File: config.mk
export PLATFORM = asap7
export DESIGN_NAME = sipo8_capture
export DESIGN_NICKNAME = d
export VERILOG_FILES = /design/src/rtl/sipo8_capture.sv
export SDC_FILE = /design/constraint.sdc
export NUM_CORES = 1
export LEC_CHECK = 0
export BUFFER_PORTS_ARGS = -buffer_cell BUFx4_ASAP7_75t_R
export CAP_MARGIN = 20
export CORE_AREA = 1.2 1.2 9.3 9.5
export CORNER = BC
export DETAILED_ROUTE_END_ITERATION = 7
export DIE_AREA = 0 0 10.5 10.7
export PLACE_DENSITY_LB_ADDON = 0.08
export SYNTH_ARGS = -nofsm -noshare
export SYNTH_HDL_FRONTEND = slang
export SYNTH_SLANG_ARGS = --single-unit
export TNS_END_PERCENT = 20
File: constraint.sdc
# times in ps, capacitances in fF
create_clock -name clk -period 260 [get_ports clk]
set_input_delay 26 -clock clk [delete_from_list [all_inputs] [get_ports clk]]
set_output_delay 26 -clock clk [all_outputs]
set_load 1 [all_outputs]
File: src/rtl/sipo8_capture.sv
// MSB-first serial-in/parallel-out byte assembler with a one-entry valid/ready holding register.
// Optional SIPO_INVERT_EN: shift in ~serIn to convert active-low video data.
module sipo8_capture #(
    parameter int BYTES_PER_LINE = 64,
    parameter int IDX_W          = $clog2(BYTES_PER_LINE)
) (
    input  logic             clk,
    input  logic             reset,
    input  logic             sampleEn,
    input  logic             serIn,
    input  logic             lineStart,
    input  logic             outReady,
    output logic [7:0]       parOut,
    output logic             outValid,
    output logic [IDX_W-1:0] byteIdx,
    output logic             lineDone,
    output logic             overflow
);

    typedef enum logic {
        ST_IDLE  = 1'b0,
        ST_ARMED = 1'b1
    } state_t;

    localparam logic [IDX_W-1:0] LAST_POS = IDX_W'(BYTES_PER_LINE - 1);

    state_t           r_state;
    state_t           w_stateNext;
    logic [6:0]       r_shift;
    logic [2:0]       r_bitCnt;
    logic [IDX_W-1:0] r_pos;
    logic [7:0]       r_parOut;
    logic             r_outValid;
    logic [IDX_W-1:0] r_byteIdx;
    logic             r_lineDone;
    logic             r_overflow;

    logic             w_bit;
    logic             w_sample;
    logic [2:0]       w_cntBase;
    logic [IDX_W-1:0] w_posBase;
    logic             w_complete;
    logic             w_lastByte;
    logic             w_load;
    logic             w_drop;
    logic [7:0]       w_byte;
    logic [6:0]       w_shiftNext;
    logic [2:0]       w_bitCntNext;
    logic [IDX_W-1:0] w_posNext;
    logic             w_outValidNext;

`ifdef SIPO_INVERT_EN
    assign w_bit = ~serIn;
`else
    assign w_bit = serIn;
`endif

    always_ff @(posedge clk) begin
        if (reset) begin
            r_state    <= ST_ARMED;
            r_shift    <= '0;
            r_bitCnt   <= '0;
            r_pos      <= '0;
            r_parOut   <= '0;
            r_outValid <= 1'b0;
            r_byteIdx  <= '0;
            r_lineDone <= 1'b0;
            r_overflow <= 1'b0;
        end else begin
            r_state    <= w_stateNext;
            r_shift    <= w_shiftNext;
            r_bitCnt   <= w_bitCntNext;
            r_pos      <= w_posNext;
            r_outValid <= w_outValidNext;
            r_lineDone <= w_load && w_lastByte;
            r_overflow <= r_overflow || w_drop;
            if (w_load) begin
                r_parOut  <= w_byte;
                r_byteIdx <= w_posBase;
            end
        end
    end

    always_comb begin
        w_stateNext    = r_state;
        w_shiftNext    = r_shift;
        w_bitCntNext   = r_bitCnt;
        w_posNext      = r_pos;
        w_outValidNext = r_outValid;

        // lineStart rebases the counters on the same edge, so a coincident sample is bit 0
        w_cntBase  = lineStart ? 3'd0 : r_bitCnt;
        w_posBase  = lineStart ? '0 : r_pos;
        w_sample   = sampleEn && (lineStart || (r_state == ST_ARMED));
        w_complete = w_sample && (w_cntBase == 3'd7);
        w_lastByte = w_complete && (w_posBase == LAST_POS);
        w_byte     = {r_shift, w_bit};
        w_load     = w_complete && (!r_outValid || outReady);
        w_drop     = w_complete && r_outValid && !outReady;

        if (w_sample) begin
            w_shiftNext  = {r_shift[5:0], w_bit};
            w_bitCntNext = w_cntBase + 3'd1;
        end else begin
            w_bitCntNext = w_cntBase;
        end

        if (w_complete) begin
            w_posNext = w_lastByte ? '0 : (w_posBase + IDX_W'(1));
        end else begin
            w_posNext = w_posBase;
        end

        if (lineStart) begin
            w_stateNext = ST_ARMED;
        end else if (w_lastByte) begin
            w_stateNext = ST_IDLE;
        end

        if (w_load) begin
            w_outValidNext = 1'b1;
        end else if (r_outValid && outReady) begin
            w_outValidNext = 1'b0;
        end
    end

    assign parOut   = r_parOut;
    assign outValid = r_outValid;
    assign byteIdx  = r_byteIdx;
    assign lineDone = r_lineDone;
    assign overflow = r_overflow;

endmodule
==> results of run 1 <==
## path summary, 6_finish.rpt
check / from / end / slack [ps] / cells after the start
worst max-delay path: r_bitCnt[1]$_SDFF_PP0_ / lineDone$_SDFF_PP0_ / 79 / 4
worst min-delay path: reset / lineDone$_SDFF_PP0_ / 10 / 2
worst max register to register: r_bitCnt[1]$_SDFF_PP0_ / lineDone$_SDFF_PP0_ / 79 / 4
worst min register to register: byteIdx[4]$_SDFFE_PP0P_ / byteIdx[4]$_SDFFE_PP0P_ / 43 / 2
## critical path: cells and delay by family, from the launching register on
family,cells,cell delay (ps)
DFF,1,53
and+or+nand+nor,4,117
## flip-flops by register name, summed over array words and instances, names as in the netlist
| name | flops |
|---|---|
| parOut | 8 |
| outValid | 1 |
| overflow | 1 |
| r_bitCnt | 3 |
| r_shift | 7 |
| r_state | 1 |
| lineDone | 1 |
| r_pos | 6 |
| byteIdx | 6 |
## cells in the final DEF, fill, tap and decap left out, types with 6 or more instances in the layout
cell	n
INVx1	34
DFFHQNx1	34
BUFx4	22
NAND2x1	19
OA211x2	17
OR3x1	12
OR2x2	7
NOR2x1	6
BUFx2	6
## cells by family after synthesis
group / after synthesis / share of synthesized area [%]
buffers and inverters: 43 / 9.75
flip-flops: 34 / 44.8
AND/OR/NAND/NOR: 67 / 28.3
XOR/XNOR: 3 / 2.17
AO/OA/AOI/OAI: 29 / 15.0
## report_power, final
group	total [W]	switching (W)	internal [W]	leakage, nW
logic	0.0000209	0.0000109	0.0000100	10.7
clock network	0.000134	0.0000679	0.0000658	0.576
registers	0.000203	0.00000385	0.000199	5.54
## synth_stat cells
cell type	n	share of area, %
AND4x1	2	0.92
OA31x2	1	0.99
OA211x2	17	9.0
BUFx3	1	0.40
INVx1	34	6.7
XNOR2x2	2	1.4
OR4x2	1	0.53
AO21x1	3	1.2
OR3x4	1	0.59
AND5x1	2	1.1
AND2x2	5	2.0
NAND2x1	19	7.5
BUFx2	8	2.6
OR5x1	3	1.6
AO21x2	1	0.46
OA21x2	4	1.8
OR2x2	7	2.8
DFFHQNx1	34	45
NOR2x1	6	2.4
OAI21x1	3	1.6
NOR3x1	1	0.72
AND3x1	3	1.2
OR3x1	12	4.7
XOR2x2	1	0.72
OR4x1	5	2.3
## area by class of cell
cell class                      instances  area, um2  area share [%]
Timing Repair Buffer                   23       2.33            8.86
Tap cell                               60       1.75            6.64
Sequential cell                        34       9.91            37.7
Multi-Input combinational cell         99       10.1            38.2
Inverter                               34       1.49            5.65
Clock buffer                            8      0.787            2.99
## per-layer routing
| layer | share of wire (%) | vias to the layer above | global-route usage (%) |
|---|---|---|---|
| M4 | 6.4 | 16 | 1.83 |
| M6 | 0 | 0 | 0 |
| M3 | 46 | 64 | 8.06 |
| M5 | 2.9 | 0 | 1.52 |
| M1 | - | 621 | - |
| M7 | 0 | - | 0 |
| M2 | 45 | 777 | 9.76 |
## stage by stage
stage	setup WS (ps)	std cells	hold slack (ps)
2_1_floorplan	85.6	176	32.2
3_3_place_gp	81.1	250	42.3
3_5_place_dp	79.0	250	42.3
4_1_cts	78.1	258	8.61
5_1_grt	74.7	258	9.10
6_report	78.5	258	10.5
==> flow_summary_export.csv, run 1 <==
group,metric,value,unit
route,wl_m4,24,um
floorplanning,start_util,34.0,%
cts,root_buffer,"BUFx2",
route,wl,376,um
sta,rsz0062_at_grt,"no",
pwr,power_density,13600,mW/mm2
floorplanning,num_rows,30,
route,dr_total_vias,1478,
sta,skew,3.19,ps
cts,cts.htree.levels,2,
floorplanning,die-area,112,um2
floorplanning,die_x,10.5,um
pwr,p_leak,16.8,nW
route,ant_nets,0,
route,avgViaCountPerCell,5.73,
pwr,vdd_ir_drop_max,0.00323,V
finish,fin_area,26.3,um2
sta,slew_headroom,70.7,%
yosys,ys_ff_latch,34,
setup_path,arrival,209,ps
placement,port-buffer-count,22,
floorplanning,die_y,10.7,um
finish,fillCellCount,349,
setup_path,worstSetupStartpointType,"flop",
finish,area_growth,19.0,%
cts,clock_latency,38,ps
cts,cts_tree,"built",
pwr,p_total,0.000358,W
route,dr.pass1.iters,2,
finish,postLayoutCoreUtil,40.4,%
floorplanning,core,65.2,um2
setup_path,cpMaxStageDelayCell,"DFFHQNx1",
sta,setup_viol,0,
sta,fmaxAchievable,5.51,GHz
route,drc,0,
setup_path,path_class,"reg2reg",
sta,slew_viol_final,0,
run,max-cap-violations,0,
sta,final.period_utilization,69.8,%
placement,gp_congestion,0.499,
cts,cts.path.max_buffers,2,
setup_path,worst_ep_required_time,287,ps
route,m2Wirelength,168,um
finish,diodes,0,
sta,tightest_slew,93.9,ps
cts,numCtsBuffers,5,
setup_path,cp_max_fo,6,
yosys,ys_seq_area_share,44.8,%
global_routing,grt_pass1_vias,1409,
yosys,ys_types,25,
global_routing,grt-ovfl-total,0,
floorplanning,ios,23,
global_routing,grt_pass1_wl,624,um
sta,fin_setup_tns,0,ps
sta,period_needed,181,ps
yosys,syn_inst,176,
yosys,synth_nets,182,
global_routing,grt_start_max_net_pins,23,
yosys,syn_avg_cell_area,0.126,um2
cts,cts_sinks,34,
sta,final-hold-violation-count,0,
setup_path,cpPeakStageDelay,53,ps
cts,path_clk_slew,24,ps
setup_path,end_kind,"flop",
route,wl_per_cell,1.46,um
cts,post_cts_resized,0,
placement,hpwl,273,um
worst_hold_path,min_path_type,"in2reg",
cts,holdBufCountCts,0,
placement,dpl_cell_area,25.5,um2
route,dr_wl_m3,172,um
status,outcome,"finished clean",
finish,drive_gt1_share,35.9,%
finish,nets,203,
setup_path,cp_cell_sequence,"OR3x1, OR4x2, OR5x1, NOR3x1",
yosys,syn_area,22.1,um2
route,detail_route.iter0.violations,48,
global_routing,track_usage,4.34,%
cts,cts_setup_buffers,0,
yosys,yosysWarningCount,1,
No activity file was read; power rests on OpenSTA's default activity.
==> run 2: changes to the inputs <==
clock period = 150 ps   (was 260 ps; I/O delays follow)
==> flow_summary_export.csv, run 2 (synthesis results as in run 1) <==
group,metric,value,unit
sta,fin_setup_tns,-65.9,ps
setup_path,cpPeakStageDelay,47,ps
route,wl_per_cell,1.47,um
route,ant_nets,0,
global_routing,grt_pass1_wl,721,um
cts,path_clk_slew,24,ps
status,violations,"negative setup slack",
route,dr_total_vias,1633,
placement,port-buffer-count,22,
finish,drive_gt1_share,47.8,%
setup_path,path_class,"reg2reg",
floorplanning,num_rows,30,
cts,cts.path.max_buffers,2,
sta,final-hold-violation-count,0,
setup_path,cp_max_fo,6,
route,drc,0,
pwr,p_total,0.000633,W
finish,multi_input_area,10.4,um2
pwr,p_leak,21.5,nW
finish,area_growth,34.7,%
sta,slew_headroom,91.0,%
cts,cts_tree,"built",
floorplanning,die-area,112,um2
cts,root_buffer,"BUFx2",
route,dr.pass1.iters,3,
floorplanning,ios,23,
setup_path,worst_ep_required_time,180,ps
floorplanning,die_y,10.7,um
sta,setup_viol,18,
status,outcome,"finished with violations",
worst_hold_path,min_path_cells,3,
setup_path,cpMaxStageDelayCell,"DFFHQNx2",
setup_path,cp_cell_sequence,"OR3x1, OR4x2, OR5x1, NOR3x1",
placement,place_inst,277,
floorplanning,die_x,10.5,um
finish,fillCellCount,335,
sta,holdWs,9.05,ps
pwr,power_density,21200,mW/mm2
finish,seqCellArea,9.93,um2
worst_hold_path,min_path_type,"in2reg",
sta,skew,3.29,ps
cts,cts.htree.levels,2,
finish,layout_common_cells,"INVx1, DFFHQNx1, BUFx3",
floorplanning,core,65.2,um2
setup_path,r2r_cells,4,
finish,layoutNonFillerInstCount,292,
worst_hold_path,min_from,"reset",
global_routing,grt-ovfl-total,0,
setup_path,timing.rr.end,"lineDone$_SDFF_PP0_",
placement,hpwl,312,um
placement,gp_congestion,0.499,
finish,nets,237,
route,avgViaCountPerCell,5.59,
setup_path,ff2ff_setup_slack,-12,ps
sta,period_needed,162,ps
floorplanning,start_util,34.0,%
cts,cts_sinks,34,
route,detail_route.iter0.violations,38,
sta,slew_viol_final,0,
finish,diodes,0,
sta,final.period_utilization,108,%
global_routing,track_usage,5.05,%
worst_hold_path,holdPathEnd,"lineDone$_SDFF_PP0_",
finish,largest_reg_flops,8,
sta,rsz0062_at_grt,"yes",
sta,setup_slack,-12.1,ps
global_routing,grt_start_max_net_pins,17,
cts,numCtsBuffers,5,
run,max-cap-violations,0,
cts,clock_latency,38,ps
setup_path,worstSetupStartpointType,"flop",
route,wl,429,um
global_routing,grt_pass1_vias,1619,
setup_path,r2r-start,"r_bitCnt[1]$_SDFF_PP0_",
sta,fmaxAchievable,6.17,GHz
setup_path,arrival,192,ps
sta,tightest_slew,28.7,ps
pwr,vdd_ir_drop_max,0.00690,V
setup_path,end_kind,"flop",
run 2: cell types whose count changed in the layout (fill, tap and decap cells not counted), sizes merged:
cell	before	now
BUF	31	65
run 2: power breakdown:
| part | total (W) | switching (W) | internal, W | leakage [nW] |
|---|---|---|---|---|
| Clock | 0.000233 | 0.000119 | 0.000114 | 0.576 |
| Combinational | 0.0000490 | 0.0000234 | 0.0000256 | 15.3 |
| Sequential | 0.000351 | 0.00000577 | 0.000345 | 5.58 |
| Total | 0.000633 | 0.000148 | 0.000485 | 21.5 |
run 2: how the worst max path moves through the flow:
stage,from,slack [ps],to,cells after the start
after detailed placement,r_state$_SDFFE_PP1P_,-18,r_state$_SDFFE_PP1P_,4
after floorplan,r_bitCnt[1]$_SDFF_PP0_,-20,r_state$_SDFFE_PP1P_,4
after CTS,r_bitCnt[1]$_SDFF_PP0_,-11,lineDone$_SDFF_PP0_,4
after global routing,r_bitCnt[1]$_SDFF_PP0_,-16,lineDone$_SDFF_PP0_,4
final,r_bitCnt[1]$_SDFF_PP0_,-12,lineDone$_SDFF_PP0_,4
after global placement,r_state$_SDFFE_PP1P_,-16,r_state$_SDFFE_PP1P_,4
run 2: through the flow:
| stage | util, % | instance area, um2 | worst slack (ps) |
|---|---|---|---|
| after floorplan | - | 22.2 | -20.3 |
| after CTS | 45.6 | 29.7 | -11.0 |
| after detailed placement | 43.1 | 28.1 | -17.9 |
| after global routing | 45.7 | 29.8 | -15.6 |
| final | 45.7 | 29.8 | -12.1 |
| after global placement | 43.1 | 28.1 | -16.4 |
run 2: worst max-delay path, delay by kind of cell, from the launching register on:
kind             cells  cell delay (ps)
DFF                  1               47
and+or+nand+nor      4              106
run 2: final cells by class:
class,instances,share of cell area [%]
clock buffer,8,2.64
tap,60,5.87
inverter,34,5.09
sequential,34,33.3
multi-input combinational,99,34.8
timing repair buffer,57,18.3
run 2: timing repair:
item | in CTS | in global routing
hold endpoints to repair | 1 | 1
setup endpoints to repair | 21 | 22
cloned | 1 | 0
pin swaps | 12 | 5
setup buffers | 4 | 0
hold buffers | 1 | 1
resized for setup | 6 | 1
run 2: per-layer routing:
metal | vias up | track usage (%) | wire, um
M5 | 0 | 1.52 | 10
M1 | 689 | - | -
M6 | 0 | 0 | 0
M4 | 15 | 2.19 | 31
M2 | 861 | 11.3 | 187
M7 | - | 0 | 0
M3 | 68 | 9.61 | 199
